This run uses the ASAP7 PDK with modified .lib files. The gates' delay, capacitance and power values were changed, so the results differ from those of the original ASAP7. The other PDK files (.lef, .gds, wire RC) are unchanged.

==> config.mk <==
export PLATFORM = asap7
export DESIGN_NAME = axis_width_downsizer
export DESIGN_NICKNAME = d
export VERILOG_FILES = /design/src/rtl/axis_width_downsizer.sv
export SDC_FILE = /design/constraint.sdc
export NUM_CORES = 1
export LEC_CHECK = 0
export ABC_AREA = 1
export CAP_MARGIN = 20
export CORE_MARGIN = 2
export CORE_UTILIZATION = 52
export CORNER = TC
export DETAILED_ROUTE_END_ITERATION = 8
export DONT_BUFFER_PORTS = 1
export PLACE_DENSITY = 0.74
export SYNTH_ARGS = -nofsm -noshare
export SYNTH_HDL_FRONTEND = slang
export SYNTH_SLANG_ARGS = --single-unit
export TC_NLDM_LIB_FILES = /design/modified/asap7sc7p5t_AO_RVT_TT_nldm_211120.lib /design/modified/asap7sc7p5t_INVBUF_RVT_TT_nldm_220122.lib /design/modified/asap7sc7p5t_OA_RVT_TT_nldm_211120.lib /design/modified/asap7sc7p5t_SIMPLE_RVT_TT_nldm_211120.lib /design/modified/asap7sc7p5t_SEQ_RVT_TT_nldm_220123.lib
==> constraint.sdc <==
# times in ps, capacitances in fF
create_clock -name aclk -period 460 [get_ports aclk]
set_clock_uncertainty 10 [all_clocks]
set_input_delay 92 -clock aclk [delete_from_list [all_inputs] [get_ports aclk]]
set_output_delay 92 -clock aclk [all_outputs]
set_load 2 [all_outputs]
==> src/rtl/axis_width_downsizer.sv <==
// Wide-to-narrow AXI-Stream width converter: each wide beat is held and emitted as its
// non-null narrow slices, lowest slice first, with no bubbles between slices or beats.
module axis_width_downsizer #(
   parameter int unsigned M_TDATA_WIDTH        = 4,
   parameter int unsigned RATIO                = 4,
   parameter int unsigned TID_WIDTH            = 1,
   parameter int unsigned TDEST_WIDTH          = 1,
   parameter int unsigned TUSER_WIDTH_PER_BYTE = 1
) (
   input  logic                                              aclk,
   input  logic                                              aresetn,
   input  logic                                              s_axis_tvalid,
   output logic                                              s_axis_tready,
   input  logic [M_TDATA_WIDTH*RATIO*8-1:0]                  s_axis_tdata,
   input  logic [M_TDATA_WIDTH*RATIO-1:0]                    s_axis_tstrb,
   input  logic [M_TDATA_WIDTH*RATIO-1:0]                    s_axis_tkeep,
   input  logic                                              s_axis_tlast,
   input  logic [TID_WIDTH-1:0]                              s_axis_tid,
   input  logic [TDEST_WIDTH-1:0]                            s_axis_tdest,
   input  logic [M_TDATA_WIDTH*RATIO*TUSER_WIDTH_PER_BYTE-1:0] s_axis_tuser,
   output logic                                              m_axis_tvalid,
   input  logic                                              m_axis_tready,
   output logic [M_TDATA_WIDTH*8-1:0]                        m_axis_tdata,
   output logic [M_TDATA_WIDTH-1:0]                          m_axis_tstrb,
   output logic [M_TDATA_WIDTH-1:0]                          m_axis_tkeep,
   output logic                                              m_axis_tlast,
   output logic [TID_WIDTH-1:0]                              m_axis_tid,
   output logic [TDEST_WIDTH-1:0]                            m_axis_tdest,
   output logic [M_TDATA_WIDTH*TUSER_WIDTH_PER_BYTE-1:0]     m_axis_tuser
);

   localparam int unsigned S_BYTES = M_TDATA_WIDTH * RATIO;
   localparam int unsigned M_DW    = M_TDATA_WIDTH * 8;
   localparam int unsigned M_UW    = M_TDATA_WIDTH * TUSER_WIDTH_PER_BYTE;
   localparam int unsigned IDX_W   = $clog2(RATIO);

   localparam logic [0:0] ST_EMPTY = 1'b0;
   localparam logic [0:0] ST_SEND  = 1'b1;

   logic [0:0]             state_q;
   logic [IDX_W-1:0]       idx_q;
   logic [S_BYTES*8-1:0]   hold_data_q;
   logic [S_BYTES-1:0]     hold_strb_q;
   logic [S_BYTES-1:0]     hold_keep_q;
   logic                   hold_last_q;
   logic [TID_WIDTH-1:0]   hold_id_q;
   logic [TDEST_WIDTH-1:0] hold_dest_q;
   logic [S_BYTES*TUSER_WIDTH_PER_BYTE-1:0] hold_user_q;

   logic [RATIO-1:0] in_nz;
   logic [RATIO-1:0] hold_nz;
   logic [IDX_W-1:0] first_idx;
   logic             first_found;
   logic [IDX_W-1:0] next_idx;
   logic             more_pending;
   logic             s_accept;
   logic             load;
   int unsigned      sel;

   // Priority finds: lowest non-null slice of the incoming beat, and the lowest non-null
   // slice of the held beat above the current index.
   always_comb begin
      in_nz        = '0;
      hold_nz      = '0;
      first_idx    = '0;
      first_found  = 1'b0;
      next_idx     = '0;
      more_pending = 1'b0;
      for (int k = 0; k < int'(RATIO); k++) begin
         in_nz[k]   = |s_axis_tkeep[k*M_TDATA_WIDTH +: M_TDATA_WIDTH];
         hold_nz[k] = |hold_keep_q[k*M_TDATA_WIDTH +: M_TDATA_WIDTH];
      end
      for (int k = int'(RATIO) - 1; k >= 0; k--) begin
         if (in_nz[k]) begin
            first_idx   = IDX_W'(k);
            first_found = 1'b1;
         end
         if (hold_nz[k] && (k > int'(idx_q))) begin
            next_idx     = IDX_W'(k);
            more_pending = 1'b1;
         end
      end
   end

   // Final-slice acceptance opens the input so the next wide beat loads without a gap.
   assign s_axis_tready = aresetn &&
                          ((state_q == ST_EMPTY) || (m_axis_tready && !more_pending));
   assign s_accept      = s_axis_tvalid && s_axis_tready;
   assign load          = s_accept && (first_found || s_axis_tlast);

   always_ff @(posedge aclk) begin
      if (!aresetn) begin
         state_q     <= ST_EMPTY;
         idx_q       <= '0;
         hold_data_q <= '0;
         hold_strb_q <= '0;
         hold_keep_q <= '0;
         hold_last_q <= 1'b0;
         hold_id_q   <= '0;
         hold_dest_q <= '0;
         hold_user_q <= '0;
      end else if (load) begin
         state_q     <= ST_SEND;
         idx_q       <= first_found ? first_idx : '0;
         hold_data_q <= s_axis_tdata;
         hold_strb_q <= s_axis_tstrb;
         hold_keep_q <= s_axis_tkeep;
         hold_last_q <= s_axis_tlast;
         hold_id_q   <= s_axis_tid;
         hold_dest_q <= s_axis_tdest;
         hold_user_q <= s_axis_tuser;
      end else if ((state_q == ST_SEND) && m_axis_tready) begin
         if (more_pending) begin
            idx_q <= next_idx;
         end else begin
            state_q <= ST_EMPTY;
         end
      end
   end

   always_comb begin
      sel           = 32'(idx_q);
      m_axis_tvalid = (state_q == ST_SEND);
      m_axis_tdata  = hold_data_q[sel*M_DW +: M_DW];
      m_axis_tstrb  = hold_strb_q[sel*M_TDATA_WIDTH +: M_TDATA_WIDTH];
      m_axis_tkeep  = hold_keep_q[sel*M_TDATA_WIDTH +: M_TDATA_WIDTH];
      m_axis_tuser  = hold_user_q[sel*M_UW +: M_UW];
      m_axis_tlast  = hold_last_q && !more_pending;
      m_axis_tid    = hold_id_q;
      m_axis_tdest  = hold_dest_q;
   end

endmodule

==> asap7_excerpts/config.mk <==
# Excerpt of asap7/config.mk
# The design's config.mk overrides what is set with ?=.
export DONT_USE_CELLS          = *x1p*_ASAP7* *xp*_ASAP7*
export DONT_USE_CELLS          += SDF* ICG*
export PLACE_DENSITY ?= 0.60
export MIN_ROUTING_LAYER       ?= M2
export MIN_CLK_ROUTING_LAYER   ?= M4
export MAX_ROUTING_LAYER       ?= M7
==> asap7_excerpts/tech.lef <==
# Excerpt of asap7/lef/asap7_tech_1x_201209.lef
LAYER M2
  TYPE ROUTING ;
  DIRECTION HORIZONTAL ;
  WIDTH 0.018 ;
  PITCH 0.045 0.036 ;
END M2
LAYER M3
  TYPE ROUTING ;
  DIRECTION VERTICAL ;
  PITCH 0.036 ;
  WIDTH 0.018 ;
END M3
LAYER M4
  TYPE ROUTING ;
  DIRECTION HORIZONTAL ;
  PITCH 0.048 ;
  WIDTH 0.024 ;
END M4
LAYER M5
  TYPE ROUTING ;
  DIRECTION VERTICAL ;
  PITCH 0.048 ;
  WIDTH 0.024 ;
END M5
LAYER M6
  TYPE ROUTING ;
  DIRECTION HORIZONTAL ;
  PITCH 0.064 ;
  WIDTH 0.032 ;
END M6
LAYER M7
  TYPE ROUTING ;
  DIRECTION VERTICAL ;
  PITCH 0.064 ;
  WIDTH 0.032 ;
  TYPE ROUTING ;
  DIRECTION VERTICAL ;
END M7
# Excerpt of asap7/lef/asap7sc7p5t_28_R_1x_220121a.lef
SITE asap7sc7p5t
  CLASS CORE ;
  SIZE 0.054 BY 0.270 ;
END asap7sc7p5t
==> asap7_excerpts/setRC.tcl <==
# Excerpt of asap7/setRC.tcl
# kohm/um and fF/um, for estimates until the routed wires are extracted.
set_layer_rc -layer M2 -resistance 4.62311E-02 -capacitance 1.84542E-01
set_layer_rc -layer M3 -resistance 3.63251E-02 -capacitance 1.53955E-01
set_layer_rc -layer M4 -resistance 2.03083E-02 -capacitance 1.89434E-01
set_layer_rc -layer M5 -resistance 1.93005E-02 -capacitance 1.71593E-01
set_layer_rc -layer M6 -resistance 1.18619E-02 -capacitance 1.76146E-01
set_layer_rc -layer M7 -resistance 1.25311E-02 -capacitance 1.47030E-01
set_wire_rc -signal -resistance 3.23151E-02 -capacitance 1.73323E-01
set_wire_rc -clock -resistance 5.13971E-02 -capacitance 1.44549E-01
==> asap7_excerpts/modified/cells.lib <==
/* Modified .lib (not the original ASAP7 values) */
/* Excerpt of the modified library that the flow read. It holds, for a selection of cell families,
   the type with the most total area after synthesis of run 1. It also covers part of the worst
   setup path after layout of run 1. Some of that path's arcs have their delay table, with only the
   index points near the path's slews and loads. Where several tables fit an arc's edges, the
   slowest sets its delay; tables that set no delay on this path are left out. Further tables are
   examples, with their first few index points only. Units and nominal conditions, the same in each
   file, are given once. Everything else is left out. */
/* /design/modified/asap7sc7p5t_AO_RVT_TT_nldm_211120.lib (modified) */
library (asap7sc7p5t_AO_RVT_TT_nldm_211120) {
  delay_model : table_lookup;
  capacitive_load_unit (1,ff);
  leakage_power_unit : "1pW";
  time_unit : "1ps";
  voltage_unit : "1V";
  input_threshold_pct_fall : 50;
  input_threshold_pct_rise : 50;
  nom_voltage : 0.7;
  output_threshold_pct_fall : 50;
  output_threshold_pct_rise : 50;
  slew_lower_threshold_pct_fall : 10;
  slew_lower_threshold_pct_rise : 10;
  slew_upper_threshold_pct_fall : 90;
  slew_upper_threshold_pct_rise : 90;
  lu_table_template (delay_template_7x7_x1) {
    variable_1 : input_net_transition;
    variable_2 : total_output_net_capacitance;
  }
  cell (AO21x1_ASAP7_75t_R) {
    area : 0.08748;
    leakage_power () {
      value : 138.32;
    }
    pin (Y) {
      direction : output;
      function : "(A1 * A2) + (B)";
    }
    pin (A1) {
      direction : input;
      capacitance : 0.467061;
    }
    pin (A2) {
      direction : input;
      capacitance : 0.478817;
    }
    pin (B) {
      direction : input;
      capacitance : 0.479419;
    }
  }
  cell (AOI21x1_ASAP7_75t_R) {
    area : 0.11664;
    pin (Y) {
      direction : output;
      function : "(!A1 * !B) + (!A2 * !B)";
      timing () {
        related_pin : "A2";
        timing_sense : negative_unate;
        timing_type : combinational;
        cell_rise (delay_template_7x7_x1) {
          index_1 ("10, 20, 40, 80");
          index_2 ("1.44, 2.88");
          values ( \
            "11.8807, 16.4793", \
            "14.0792, 18.7101", \
            "17.512, 22.8278", \
            "22.3994, 29.066" \
          );
        }
      }
      timing () {
        related_pin : "B";
        timing_sense : negative_unate;
        timing_type : combinational;
        when : "(A1 * !A2)";
        cell_rise (delay_template_7x7_x1) {
          index_1 ("20, 40, 80");
          index_2 ("0.72, 1.44");
          values ( \
            "12.2021, 14.6969", \
            "15.7194, 19.0997", \
            "20.417, 24.9146" \
          );
        }
      }
    }
    pin (A1) {
      direction : input;
      capacitance : 0.934517;
    }
    pin (A2) {
      direction : input;
      capacitance : 0.809163;
    }
    pin (B) {
      direction : input;
      capacitance : 0.952871;
    }
  }
}
/* /design/modified/asap7sc7p5t_INVBUF_RVT_TT_nldm_220122.lib (modified) */
library (asap7sc7p5t_INVBUF_RVT_TT_nldm_211120) {
  lu_table_template (delay_template_7x7_x1) {
    variable_1 : input_net_transition;
    variable_2 : total_output_net_capacitance;
  }
  cell (BUFx2_ASAP7_75t_R) {
    area : 0.0729;
    leakage_power () {
      value : 158.254;
    }
    pin (Y) {
      direction : output;
      function : "A";
    }
    pin (A) {
      direction : input;
      capacitance : 0.352624;
    }
  }
  cell (BUFx6f_ASAP7_75t_R) {
    area : 0.1458;
    pin (Y) {
      direction : output;
      function : "A";
      timing () {
        related_pin : "A";
        timing_sense : positive_unate;
        timing_type : combinational;
        cell_fall (delay_template_7x7_x1) {
          index_1 ("20, 40, 80, 160");
          index_2 ("5.76, 11.52, 23.04");
          values ( \
            "25.3572, 29.4264, 36.6684", \
            "31.9705, 36.1811, 43.4824", \
            "41.1624, 45.5487, 53.0391", \
            "53.6287, 58.4247, 66.2543" \
          );
        }
      }
    }
    pin (A) {
      direction : input;
      capacitance : 0.793894;
    }
  }
  cell (INVx1_ASAP7_75t_R) {
    area : 0.04374;
    leakage_power () {
      value : 76.2266;
    }
    pin (Y) {
      direction : output;
      function : "!A";
    }
    pin (A) {
      direction : input;
      capacitance : 0.502142;
    }
  }
  cell (INVx4_ASAP7_75t_R) {
    area : 0.08748;
    pin (Y) {
      direction : output;
      function : "!A";
      timing () {
        related_pin : "A";
        timing_sense : negative_unate;
        timing_type : combinational;
        cell_fall (delay_template_7x7_x1) {
          index_1 ("40, 80");
          index_2 ("23.04, 46.08");
          values ( \
            "26.5925, 40.7098", \
            "35.6446, 51.7501" \
          );
        }
      }
    }
    pin (A) {
      direction : input;
      capacitance : 1.89252;
    }
  }
}
/* /design/modified/asap7sc7p5t_OA_RVT_TT_nldm_211120.lib (modified) */
library (asap7sc7p5t_OA_RVT_TT_nldm_211120) {
  lu_table_template (delay_template_7x7_x1) {
    variable_1 : input_net_transition;
    variable_2 : total_output_net_capacitance;
  }
  cell (OA21x2_ASAP7_75t_R) {
    area : 0.10206;
    leakage_power () {
      value : 218.721;
    }
    pin (Y) {
      direction : output;
      function : "(A1 * B) + (A2 * B)";
      timing () {
        related_pin : "A1";
        timing_sense : positive_unate;
        timing_type : combinational;
        cell_rise (delay_template_7x7_x1) {
          index_1 ("5, 10, 20");
          index_2 ("1.44, 2.88");
          values ( \
            "26.2936, 30.8909", \
            "28.1895, 32.7836", \
            "32.316, 36.8404" \
          );
        }
      }
    }
    pin (A1) {
      direction : input;
      capacitance : 0.460388;
    }
    pin (A2) {
      direction : input;
      capacitance : 0.48546;
    }
    pin (B) {
      direction : input;
      capacitance : 0.475303;
    }
  }
}
/* /design/modified/asap7sc7p5t_SIMPLE_RVT_TT_nldm_211120.lib (modified) */
library (asap7sc7p5t_SIMPLE_RVT_TT_nldm_211120) {
  lu_table_template (delay_template_7x7_x1) {
    variable_1 : input_net_transition;
    variable_2 : total_output_net_capacitance;
  }
  power_lut_template (power_template_7x7_x1) {
    variable_1 : input_transition_time;
    variable_2 : total_output_net_capacitance;
  }
  cell (AND3x1_ASAP7_75t_R) {
    area : 0.08748;
    leakage_power () {
      value : 130.988;
    }
    pin (Y) {
      direction : output;
      function : "(A * B * C)";
      timing () {
        related_pin : "A";
        timing_sense : positive_unate;
        timing_type : combinational;
        cell_rise (delay_template_7x7_x1) {
          index_1 ("5, 10");
          index_2 ("0.72, 1.44, 2.88");
          values ( \
            "18.1797, 21.319, 26.688", \
            "19.2552, 22.4338, 27.7411" \
          );
        }
      }
      internal_power () {
        related_pin : "C";
        rise_power (power_template_7x7_x1) {
          index_1 ("5, 10, 20");
          index_2 ("0.72, 1.44, 2.88");
          values ( \
            "0.0721123, 0.075258, 0.078639", \
            "0.069741, 0.0727425, 0.0761438", \
            "0.066245, 0.0689683, 0.0706578" \
          );
        }
      }
    }
    pin (A) {
      direction : input;
      capacitance : 0.406931;
    }
    pin (B) {
      direction : input;
      capacitance : 0.38158;
    }
    pin (C) {
      direction : input;
      capacitance : 0.38108;
    }
  }
  cell (NAND2x1_ASAP7_75t_R) {
    area : 0.08748;
    leakage_power () {
      value : 182.471;
    }
    pin (Y) {
      direction : output;
      function : "(!A) + (!B)";
      timing () {
        related_pin : "A";
        timing_sense : negative_unate;
        timing_type : combinational;
        cell_rise (delay_template_7x7_x1) {
          index_1 ("5, 10, 20");
          index_2 ("0.72, 1.44, 2.88");
          values ( \
            "12.0374, 15.4759, 22.1824", \
            "14.0273, 17.5786, 24.2628", \
            "18.2708, 21.7552, 28.5222" \
          );
        }
      }
    }
    pin (A) {
      direction : input;
      capacitance : 0.901067;
    }
    pin (B) {
      direction : input;
      capacitance : 0.901201;
    }
  }
  cell (NOR2x1_ASAP7_75t_R) {
    area : 0.08748;
    leakage_power () {
      value : 129.659;
    }
    pin (Y) {
      direction : output;
      function : "(!A * !B)";
      timing () {
        related_pin : "A";
        timing_sense : negative_unate;
        timing_type : combinational;
        cell_fall (delay_template_7x7_x1) {
          index_1 ("20, 40");
          index_2 ("1.44, 2.88");
          values ( \
            "15.4412, 20.0194", \
            "20.6705, 26.3811" \
          );
        }
      }
      internal_power () {
        related_pin : "B";
        rise_power (power_template_7x7_x1) {
          index_1 ("5, 10");
          index_2 ("0.72, 1.44, 2.88");
          values ( \
            "0.19843, 0.202319, 0.205114", \
            "0.192139, 0.198123, 0.199783" \
          );
        }
      }
    }
    pin (A) {
      direction : input;
      capacitance : 0.741006;
    }
    pin (B) {
      direction : input;
      capacitance : 0.752713;
    }
  }
  cell (NOR3x1_ASAP7_75t_R) {
    area : 0.16038;
    pin (Y) {
      direction : output;
      function : "(!A * !B * !C)";
      timing () {
        related_pin : "A";
        timing_sense : negative_unate;
        timing_type : combinational;
        cell_fall (delay_template_7x7_x1) {
          index_1 ("20, 40");
          index_2 ("1.44, 2.88, 5.76, 11.52");
          values ( \
            "15.1474, 19.838, 28.7442, 46.5432", \
            "19.78, 25.8619, 35.3081, 52.9355" \
          );
        }
      }
    }
    pin (A) {
      direction : input;
      capacitance : 0.973722;
    }
    pin (B) {
      direction : input;
      capacitance : 0.945875;
    }
    pin (C) {
      direction : input;
      capacitance : 0.914048;
    }
  }
}
/* /design/modified/asap7sc7p5t_SEQ_RVT_TT_nldm_220123.lib (modified) */
library (asap7sc7p5t_SEQ_RVT_TT_nldm_220123) {
  lu_table_template (delay_template_7x7) {
    variable_1 : input_net_transition;
    variable_2 : total_output_net_capacitance;
  }
  power_lut_template (passive_power_template_7x1) {
    variable_1 : input_transition_time;
  }
  cell (DFFHQNx1_ASAP7_75t_R) {
    area : 0.2916;
    leakage_power () {
      value : 418.121;
    }
    pin (QN) {
      direction : output;
      function : "IQN";
    }
    pin (CLK) {
      direction : input;
      capacitance : 0.313326;
      internal_power () {
        when : "(!D * !QN)";
        fall_power (passive_power_template_7x1) {
          index_1 ("5, 10");
          values ( \
            "0.441854, 0.439212" \
          );
        }
      }
    }
    pin (D) {
      direction : input;
      capacitance : 0.368823;
    }
    ff (IQN,IQNN) {
      clocked_on : "CLK";
      next_state : "!D";
    }
  }
  cell (DFFHQNx2_ASAP7_75t_R) {
    area : 0.30618;
    pin (QN) {
      direction : output;
      function : "IQN";
      timing () {
        related_pin : "CLK";
        timing_sense : non_unate;
        timing_type : rising_edge;
        cell_rise (delay_template_7x7) {
          index_1 ("10, 20, 40");
          index_2 ("5.76, 11.52, 23.04");
          values ( \
            "58.5108, 70.4268, 90.8111", \
            "61.1986, 73.1147, 93.4987", \
            "65.702, 77.6163, 98.0006" \
          );
        }
      }
    }
    pin (CLK) {
      direction : input;
      capacitance : 0.313407;
    }
    pin (D) {
      direction : input;
      capacitance : 0.368959;
    }
    ff (IQN,IQNN) {
      clocked_on : "CLK";
      next_state : "!D";
    }
  }
}
The following results are with the modified .lib, not the original.
==> Yosys cells after proc, flatten, opt, wreduce, memory -nomap -nowiden <==
Index checks and enable logic that the tools add are counted.
{ "totals": {"ff_bits": 182, "mem_bits_ro": 0, "mem_bits_rw": 0, "in_bits": 183, "latch_bits": 0, "out_inout_bits": 49, "n_memories": 0} }
{ "op_classes": {"reduce_logical": 23, "n_bitwise": 1, "add_sub_neg": 0, "mul": 0, "shift": 4, "muxes": 21, "eq_ne": 1, "div_mod_pow": 0, "magnitude_cmp": 3} }
{ "op_table": {"columns": ["op", "count"], "rows": [
  ["variable part select 128 x 8 -> 32 bit", 1],
  ["variable part select 16 x 5 -> 4 bit", 3],
  ["OR reduction 4 bit", 7],
  ["2-to-1 mux 2 bit", 11],
  ["2-to-1 mux 1 bit", 10],
  ["logical AND 1 bit", 9],
  ["greater-than comparator 2 bit, first input constant", 2],
  ["AND reduction 2 bit", 2],
  ["nonzero test 2 bit", 2],
  ["greater-than comparator 1 x 2 -> 1 bit, first input constant", 1],
  ["logical OR 1 bit", 2],
  ["inequality test 2 x 1 -> 1 bit, second input constant", 1],
  ["zero test 1 bit", 1],
  ["NOT 1 bit", 1]
]} }

==> Depth between registers and ports, before layout <==
Gate-level depths: netlist of run 1.
{ "depth": {"ltp_word": 13, "ltp_mapped": 11, "ltp_nobuf": 9} }

==> Least setup slack after synthesis of run 1 <==
OpenSTA, ideal clock, no wires.
{ "synth_timing": {"path_type": "flip-flop to output port", "from": "reg idx_q[1]", "to": "out s_axis_tready", "t_arrival_ps": 185.7, "setup_slack_ps": 172.3, "path_stages_with_launch": 9, "cell_sequence": "DFFHQNx1 > BUFx6f > NOR2x1 > AOI21x1 > NOR2x1 > AOI21x1 > NOR3x1 > BUFx3 > BUFx3"} }
{ "synth_via": {"elab_chain_cells": 9} }
{ "synth_lines": {"columns": ["element", "line_no", "text"], "rows": [
  ["from (decl)", "41", "logic [IDX_W-1:0] idx_q;"],
  ["from (signal assigned)", "104", "idx_q <= first_found ? first_idx : '0;"],
  ["from (signal assigned)", "114", "idx_q <= next_idx;"],
  ["greater-than comparator 2 bit", "78", "if (hold_nz[k] && (k > int'(idx_q))) begin"],
  ["logical AND 1 bit", "78", null],
  ["2-to-1 mux 1 bit (2 in series)", "78", null],
  ["2-to-1 mux 1 bit (*)", "78", null],
  ["zero test 1 bit (*)", "87", "((state_q == ST_EMPTY) || (m_axis_tready && !more_pending));"],
  ["logical AND 1 bit (*)", "87", null],
  ["logical OR 1 bit (*)", "87", null],
  ["logical AND 1 bit (*)", "86", "assign s_axis_tready = aresetn &&"],
  ["to (decl)", "13", "output logic s_axis_tready,"]
]} }
Mark *: on every way between the ends. The rest lies on a longest branch, timed or not.

==> Worst setup path after layout of run 1 <==
Same ends and word-level chain as after synthesis.

==> The excerpt's cells in the synthesized netlist of run 1 <==
{ "synth_cells_by_type": {"columns": ["cell_type", "count", "area_um2"], "rows": [
  ["DFFHQNx1", 182, 53.071],
  ["NOR2x1", 185, 16.184],
  ["AND3x1", 183, 16.009],
  ["AO21x1", 172, 15.047],
  ["AOI21x1", 92, 10.731],
  ["NAND2x1", 85, 7.436],
  ["BUFx2", 91, 6.634],
  ["INVx1", 62, 2.712],
  ["OA21x2", 17, 1.735],
  ["BUFx6f", 3, 0.437],
  ["NOR3x1", 2, 0.321],
  ["types not in the excerpt (10)", 75, 10.089],
  ["total", 1149, 140.405]
]} }

==> Worst setup path after layout of run 1, arc by arc <==
Loads are pin plus wire capacitance. Wire resistance can move a delay away from a plain table lookup.
{ "layout_launch": {"path_type": "flip-flop to output port", "launch_clk_at_ps": 79.0} }
{ "layout_arcs": {"columns": ["cell_type", "pins", "edge_in_out", "input_wire_delay_ps", "input_slew_ps", "output_load_fF", "arc_delay_ps"], "rows": [
  ["DFFHQNx2", "CLK -> QN", "rise -> rise", 0.0, 14.7, 16.60, 79.4],
  ["INVx4", "A -> Y", "rise -> fall", 2.0, 76.1, 32.29, 38.1],
  ["AOI21x1", "B -> Y", "fall -> rise", 6.2, 61.2, 1.37, 21.7],
  ["NOR2x1", "A -> Y", "rise -> fall", 0.1, 24.8, 2.07, 18.8],
  ["AOI21x1", "A2 -> Y", "fall -> rise", 0.1, 20.9, 2.42, 17.3],
  ["NOR3x1", "A -> Y", "rise -> fall", 0.2, 25.7, 3.44, 23.2],
  ["BUFx6f", "A -> Y", "fall -> fall", 0.2, 42.7, 21.03, 40.6]
]} }
{ "layout_capture": {"t_arrival_ps": 332.2, "required_ps": 358.0, "setup_slack_ps": 25.8} }

The following results are with the modified .lib, not the original.
==> results of run 1 <==
==> registers in the layout (all words and copies together), names as in the netlist <==
name / cells
hold_keep_q: 16
hold_strb_q: 16
m_axis_tdest: 1
m_axis_tvalid: 1
hold_last_q: 1
m_axis_tid: 1
idx_q: 2
hold_data_q: 128
hold_user_q: 16
==> worst max path at each step <==
stage	end	depth (start not counted)	slack (ps)
detailed placement	hold_data_q[108]	9	86
global route	s_axis_tready	6	9
finish	s_axis_tready	6	26
CTS	s_axis_tready	6	4
global placement	s_axis_tready	6	94
floorplan	s_axis_tready	8	172
==> kinds of logic after synthesis <==
family	count (synthesis)	share of synthesized area
AOI/OAI and AO/OA	330	0.248
DFF	182	0.378
buffers and inverters	171	0.0821
and+or+nand+nor	466	0.292
==> layout by cell type (no fill, tap or decap) <==
cell type     synthesis  routed
INVx3                 0       3
AOI22x1              40      40
NAND2x1              85      85
AND3x1              183     183
BUFx10                0      16
NOR3x1                2       2
NOR2x1              185     185
DFFHQNx2              0       1
BUFx24                0       3
INVx5                 0       2
CKINVDCx5p33          0       1
AND4x1                2       2
AOI21x1              92      92
BUFx6f                3      20
BUFx4f                9       1
DFFHQNx3              0       1
AOI211x1              8       8
AND2x2                9       9
AO21x1              172     172
OA21x2               17      17
OAI21x1               1       1
INVx6                 0       1
BUFx4                 0       1
INVx1                62      59
INVx2                 1       2
INVx4                 0       4
DFFHQNx1            182     180
==> through the flow <==
stage	area, um^2	util	setup slack (ps)	hold slack, ps	total power [W]
after detailed placement	138	0.521	85.7	35.8	0.000718
after floorplan	140	-	172	33.7	0.000691
after global placement	138	0.521	94.0	35.5	0.000716
final	144	0.543	25.8	10.4	0.00106
after CTS	144	0.543	3.50	9.49	0.00107
after global routing	144	0.543	8.72	4.29	0.00110
==> worst register-to-register path, stage delays in order, from the launching register on <==
cell and delay (ps):
DFFHQNx2 79, INVx4 40, AOI21x1 28, NOR2x1 19
AOI21x1 17, NOR2x1 16, AND3x1 20, INVx3 31
BUFx6f 53, AO21x1 30
==> repair_timing <==
item / in CTS / in global routing
hold endpoints to repair: 0 / 0
setup endpoints to repair: 0 / 1
resized for setup: 0 / 2
==> power breakdown <==
part | internal (W) | switching [W]
clock | 0.000218 | 0.000139
sequential | 0.000420 | 0.0000382
combinational | 0.0000912 | 0.000156
total | 0.000729 | 0.000333
==> final cells by class <==
type                       count  area (um^2)  area share
clock buffer                  21         4.80      0.0333
clock inverter                 9         1.01     0.00698
inverter                      63         2.90      0.0201
multi-input combinational    796         75.8       0.526
sequential                   182         53.1       0.369
tap                          120         3.50      0.0243
timing repair buffer          20         2.92      0.0202
==> routing by layer <==
metal / global-route usage / share of wire
M2: 0.221 / 0.40
M5: 0.0430 / 0.078
M3: 0.150 / 0.40
M4: 0.0429 / 0.13
M6: 0 / 0
M7: 0 / 0
==> impl_metrics.tcl, run 1 <==
set metrics [dict create \
    relSlewSlack 0.0410 \
    core-area_um2 265 \
    setup_viol 0 \
    fin_setup_tns_ps 0 \
    maxCapViolCount 0 \
    initial_utilization 0.530 \
    path_cells "INVx4 > AOI21x1 > NOR2x1 > AOI21x1 > NOR3x1 > BUFx6f" \
    dr.pass1.iters 4 \
    reg2reg_slack_ps 104 \
    reg2regPathDepth 9 \
    endpoint_kind "primary output" \
    die_h_um 20.4 \
    cpPeakStageDelay_ps 79 \
    critPathMaxFanout 34 \
    wire_per_inst_um 2.70 \
    place_congestion 0.551 \
    hold_end "hold_strb_q[12]" \
    p_per_area_nw_per_um2 7370 \
    peakVddDrop_mv 3.25 \
    area_delta_synth_final_pct 2.59 \
    wl_m2_mm 1.30 \
    post_drt_via_cell_ratio 7.96 \
    boundaryPins 232 \
    diodes 0 \
    synthesis.area_um2 140 \
    avgSynthCellArea_um2 0.122 \
    synthFlopType "DFFHQNx1" \
    yosysMostFrequentCell "NOR2x1" \
    r2r_end "hold_data_q[45]" \
    syn_inst 1149 \
    grt_max_degree 183 \
    synth_top_area_cell "DFFHQNx1" \
    synth_commonest_cells "NOR2x1, AND3x1, DFFHQNx1" \
    critical_path_class "flop to primary output" \
    arrival_ps 332 \
    clk_latency_ps 81 \
    fmax_mhz 2300 \
    syn-num-nets 1332 \
    yosys_warnings 1 \
    worstMarginPinSlew_ps 307 \
    num_vias 9644 \
    rsz0062_at_grt "false" \
    root_buffer "BUFx4" \
    start_kind "flop" \
    routed_wl_mm 3.26 \
    nNetsFinal 1263 \
    cts_setup_buffers 0 \
    hold_depth 2 \
    instances_no_fill 1211 \
    die_area_um2 417 \
    hold_viol_final 0 \
    crit_top_cell "AOI21x1" \
    synth.distinct_cells 21 \
    drt_iter0_markers 257 \
    critPathTopFamily "flip-flops" \
    port_buffers 0 \
    grt_overflow_total 0 \
    ys_seq_elements 182 \
    grt_pass1_wl_mm 4.90 \
    min_period_over_period 0.944 \
    drc_errors 0 \
    drive_gt1_frac 0.0752 \
    cts_sinks 182 \
    route.m4.wl_um 410 \
    grt_usage 0.0917 \
    fp.dieW_um 20.4 \
    row_count 60 \
    crit_buf_inv 2 \
    status "finished, final reports clean" \
    cp_data_required_time_ps 358 \
    clkTransAtPathRegs_ps 19 \
    dp_hpwl_mm 2.22 \
    cts_buffer_depth 2 \
    final_antenna_net_count 0 \
    synthArstFlopShare 0 \
    synth_area_leaders "DFFHQNx1, NOR2x1, AND3x1" \
    yosysTopAreaCellShare 0.378 \
    min-delay-start "s_axis_tstrb[12]" \
    hold_path.class "input pin to flop" \
    cp-startpoint "idx_q[1]" \
    cts_tree "built" \
    synth-seq-area-share 0.378 \
    postCtsHoldBufs 0 \
    period_needed_ps 434 \
    dpl.cell_count 1181 \
    cts_inserted_buffers 17 \
    nFillCells 1384 \
    h-tree-depth 4 \
    timing.rr.start "idx_q[1]" \
    grt_pass1_vias 8713 \
    routed-wl-m3_mm 1.30 \
    drv_slew 0 \
    crit_slowest_cell "DFFHQNx2" \
    leakage_nw 185 \
]
No activity file was read; power rests on OpenSTA's default activity.
==> run 2, diff against run 1 <==
RECOVER_POWER = 50   (was not set)
The following results are with the modified .lib, not the original.
==> run 2 against run 1 <==
Setup slack gained 2.8 ps. Critical endpoint unchanged. Via count shrank 0.40%. Sequential power is essentially flat. Sequential share of layout area grew 0.094 points. First-iteration DRC count grew 21%.
==> impl_metrics.tcl, run 2 (synthesized netlist as in run 1, its figures left out) <==
set metrics [dict create \
    status "finished, final reports clean" \
    regMostFlops "hold_data_q" \
    boundaryPins 232 \
    die_h_um 20.4 \
    instances_no_fill 1211 \
    endpoint_kind "primary output" \
    fmax_mhz 2320 \
    area_delta_synth_final_pct 2.33 \
    num_vias 9605 \
    final_antenna_net_count 0 \
    dpl.cell_count 1181 \
    drc_errors 0 \
    dr.pass1.iters 4 \
    initial_utilization 0.530 \
    grt_max_degree 183 \
    die_area_um2 417 \
    critPathMaxFanout 34 \
    clockPowerShare 0.336 \
    final_cell_mix "NOR2x1, AND3x1, DFFHQNx1" \
    cts_tree "built" \
    relSlewSlack 0.129 \
    row_count 60 \
    seq_power_share 0.432 \
    clkTransAtPathRegs_ps 19 \
    h-tree-depth 4 \
    start_kind "flop" \
    hold_path.class "input pin to flop" \
    place_congestion 0.551 \
    maxCapViolCount 0 \
    cts_buffer_depth 2 \
    rsz0062_at_grt "false" \
    period_needed_ps 431 \
    grt_pass1_wl_mm 4.90 \
    largest_reg_flops 128 \
    cts_sinks 182 \
    netSwitchingFraction 0.314 \
    arrival_ps 329 \
    fin_util 0.542 \
    fin_setup_tns_ps 0 \
    switchingPower_w 0.000333 \
    fp.dieW_um 20.4 \
    nNetsFinal 1263 \
    post_drt_via_cell_ratio 7.93 \
    fin_ws_ps 28.6 \
    drive_gt1_frac 0.0742 \
    routed_wl_mm 3.26 \
    drv_slew 0 \
    diodes 0 \
    drt_iter0_markers 312 \
    peakVddDrop_mv 3.24 \
    root_buffer "BUFx4" \
    grt_overflow_total 0 \
    cts_inserted_buffers 17 \
    worstMarginPinSlew_ps 279 \
    setup_viol 0 \
    final_common_cell "NOR2x1" \
    hold_viol_final 0 \
    clk_latency_ps 81 \
    pwr-share-comb 0.231 \
    cp_data_required_time_ps 358 \
    p_per_area_nw_per_um2 7380 \
    dp_hpwl_mm 2.22 \
    min_period_over_period 0.938 \
    pre_cts_ws_ps 85.7 \
    leakage_nw 184 \
    wire_per_inst_um 2.69 \
    port_buffers 0 \
    core-area_um2 265 \
    grt_pass1_vias 8713 \
    critical_path_class "flop to primary output" \
    grt_usage 0.0917 \
    p_int_w 0.000727 \
]
-- run 2: timing repair --
item	4_1_cts	5_1_grt
setup buffers	0	0
resized for setup	0	2
hold buffers	0	0
setup endpoints to repair	0	1
-- run 2: path summary, 6_finish.rpt --
check                    from         endpoint  slack (ps)  depth (start not counted)
min reg2reg    hold_keep_q[3]   hold_keep_q[3]          36                          1
max reg2reg          idx_q[1]  hold_data_q[80]          32                          9
min          s_axis_tstrb[12]  hold_strb_q[12]          10                          2
max                  idx_q[1]    s_axis_tready          29                          6
-- run 2: critical path, cell delays in order (launching register included) --
cell and delay, ps:
DFFHQNx2 79, INVx4 38, AOI21x1 22, NOR2x1 19
AOI21x1 17, NOR3x1 22, BUFx6f 40
-- run 2: layout make-up --
type / instances / area, um^2
tap: 120 / 3.50
multi-input combinational: 796 / 75.8
clock buffer: 21 / 4.80
inverter: 63 / 2.87
clock inverter: 9 / 1.01
timing repair buffer: 20 / 2.58
sequential: 182 / 53.1
fill: 1385 / 121
-- run 2: layer usage --
layer  track usage  up-vias  routed length [um]  part of all wire
M4          0.0429      148                 414              0.13
M5          0.0430        4                 253             0.078
M6               0        0                   0                 0
M3           0.150      630                1300              0.40
M2           0.221     5109                1290              0.40
M1               -     3714                   -                 -
M7               0        -                   0                 0
-- run 2: stage by stage --
stage          total power [W]  hold WS, ps  cell area (um^2)
2_1_floorplan         0.000691         33.7               140
3_3_place_gp          0.000716         35.5               138
3_5_place_dp          0.000718         35.8               138
4_1_cts                0.00107         9.49               144
5_1_grt                0.00110         4.29               144
6_report               0.00106         10.4               144
-- run 2: power groups by stage --
stage | logic (W) | registers [W] | clock network [W]
5_1_grt | 0.000263 | 0.000460 | 0.000373
4_1_cts | 0.000249 | 0.000458 | 0.000359
2_1_floorplan | 0.000229 | 0.000463 | 0
3_5_place_dp | 0.000249 | 0.000469 | 0
3_3_place_gp | 0.000247 | 0.000469 | 0
6_report | 0.000245 | 0.000458 | 0.000357
==> run 3, diff against run 2 <==
MAX_ROUTING_LAYER = M5   (was not set)
The following results are with the modified .lib, not the original.
==> run 3 against run 2 <==
The flow now finishes with violations (slew limit). Setup slack worse by 11 ps. Clock-buffer cell count is 1 lower. Clock power is 9.2% lower. Critical path depth is 2 higher. Core utilization hardly changed. Largest power group unchanged. Flip-flop and latch count stayed put. Global-route usage is 2.8 points higher. Via count is 0.64% higher. First-iteration DRC count is 28% lower.
==> impl_metrics.tcl, run 3 (synthesized netlist as in run 1, its figures left out) <==
set metrics [dict create \
    routed_wl_mm 3.29 \
    drt_iter0_markers 224 \
    largest_reg_flops 128 \
    endpoint_kind "flop" \
    critical_path_cell_count 8 \
    maxCapViolCount 0 \
    grt_max_degree 183 \
    postPlaceCellArea_um2 138 \
    path_cells "NOR2x1 > NAND2x1 > NOR3x1 > AOI21x1 > BUFx3 > BUFx2 > AND3x1 > AO21x1" \
    cts-resized-gates 0 \
    die_area_um2 417 \
    nFillCells 1402 \
    area_delta_synth_final_pct 2.27 \
    timing.rr.start "idx_q[1]" \
    grt_pass1_vias 8785 \
    boundaryPins 232 \
    final_cell_mix "NOR2x1, AND3x1, DFFHQNx1" \
    dpl.cell_count 1182 \
    period_needed_ps 442 \
    drc_errors 0 \
    violations "slew limit" \
    num_vias 9666 \
    port_buffers 0 \
    diodes 0 \
    final_antenna_net_count 0 \
    die_h_um 20.4 \
    fin_util 0.542 \
    place_congestion 0.587 \
    start_kind "input pin" \
    reg2regPathDepth 8 \
    hold_path.class "input pin to flop" \
    postLayoutCellArea_um2 144 \
    hold_depth 2 \
    leakage_nw 184 \
    cts_setup_buffers 0 \
    p_int_w 0.000690 \
    post_drt_via_cell_ratio 7.96 \
    cts_inserted_buffers 17 \
    netSwitchingFraction 0.329 \
    r2r_end "hold_data_q[46]" \
    min_period_over_period 0.962 \
    finalPower_w 0.00103 \
    postCtsHoldBufs 0 \
    setup_viol 0 \
    clkTransAtPathRegs_ps 18 \
    fin_setup_tns_ps 0 \
    dp_hpwl_mm 2.20 \
    cts_tree "built" \
    cts_sinks 182 \
    clk_latency_ps 80 \
    critPathMaxFanout 98 \
    regMostFlops "hold_data_q" \
    crit_slowest_cell "BUFx2" \
    rsz0062_at_grt "false" \
    drv_slew 40 \
    min-delay-start "s_axis_tstrb[12]" \
    reg2reg_slack_ps 109 \
    initial_utilization 0.530 \
    switchingPower_w 0.000338 \
    worstMarginPinSlew_ps 331 \
    critPathTopFamily "buffers and inverters" \
    seq_power_share 0.445 \
    hold_viol_final 0 \
    nNetsFinal 1265 \
    fp.dieW_um 20.4 \
    status "complete, but fails checks" \
    wire_per_inst_um 2.71 \
    row_count 60 \
    p_per_area_nw_per_um2 7160 \
    instances_no_fill 1215 \
    core-area_um2 265 \
    crit_buf_inv 2 \
    cpPeakStageDelay_ps 136 \
    peakVddDrop_mv 2.96 \
    dr.pass1.iters 4 \
    arrival_ps 496 \
    hold_end "hold_strb_q[12]" \
    critical_path_class "input pin to flop" \
    fmax_mhz 2260 \
    pwr-share-comb 0.240 \
    grt_overflow_total 0 \
    relSlewSlack -0.0341 \
    grt_pass1_wl_mm 4.90 \
    cts_buffer_depth 2 \
    final_common_cell "NOR2x1" \
    cp_data_required_time_ps 514 \
    grt_usage 0.120 \
    drive_gt1_frac 0.0785 \
    h-tree-depth 4 \
    clockPowerShare 0.315 \
    root_buffer "BUFx4" \
]
[run 3: worst max-delay path by stage]
stage / startpoint / endpoint
after floorplan: idx_q[1] / s_axis_tready
after global placement: idx_q[1] / m_axis_tkeep[3]
after detailed placement: idx_q[1] / m_axis_tdata[31]
after CTS: idx_q[1] / m_axis_tdata[31]
after global routing: idx_q[1] / m_axis_tdata[31]
final: s_axis_tkeep[15] / hold_data_q[93]
[run 3: layout make-up]
cell class	instances	area (um^2)	share of cell area
Multi-Input combinational cell	796	75.8	0.528
Sequential cell	182	53.1	0.370
Clock buffer	20	3.95	0.0275
Tap cell	120	3.50	0.0244
Inverter	63	2.87	0.0200
Timing Repair Buffer	22	2.78	0.0194
Clock inverter	12	1.57	0.0110
[run 3: metrics by stage]
| step | hold slack [ps] | setup WS, ps |
|---|---|---|
| 6_report | 11.6 | 17.6 |
| 4_1_cts | 9.06 | 30.4 |
| 2_1_floorplan | 33.7 | 172 |
| 3_5_place_dp | 36.0 | 116 |
| 5_1_grt | 4.97 | 15.5 |
| 3_3_place_gp | 35.9 | 116 |
[run 3: power by group through the flow]
stage | combinational (W) | clock [W] | sequential [W]
2_1_floorplan | 0.000229 | 0 | 0.000463
3_3_place_gp | 0.000249 | 0 | 0.000469
3_5_place_dp | 0.000250 | 0 | 0.000469
4_1_cts | 0.000251 | 0.000328 | 0.000458
5_1_grt | 0.000264 | 0.000340 | 0.000460
6_report | 0.000247 | 0.000324 | 0.000458
[run 3: routing by layer]
metal | track usage | up-vias | routed length (um)
M4 | 0.0410 | 146 | 407
M7 | - | - | 0
M2 | 0.222 | 5167 | 1310
M1 | - | 3720 | -
M3 | 0.150 | 633 | 1310
M5 | 0.0452 | 0 | 267
M6 | - | 0 | 0
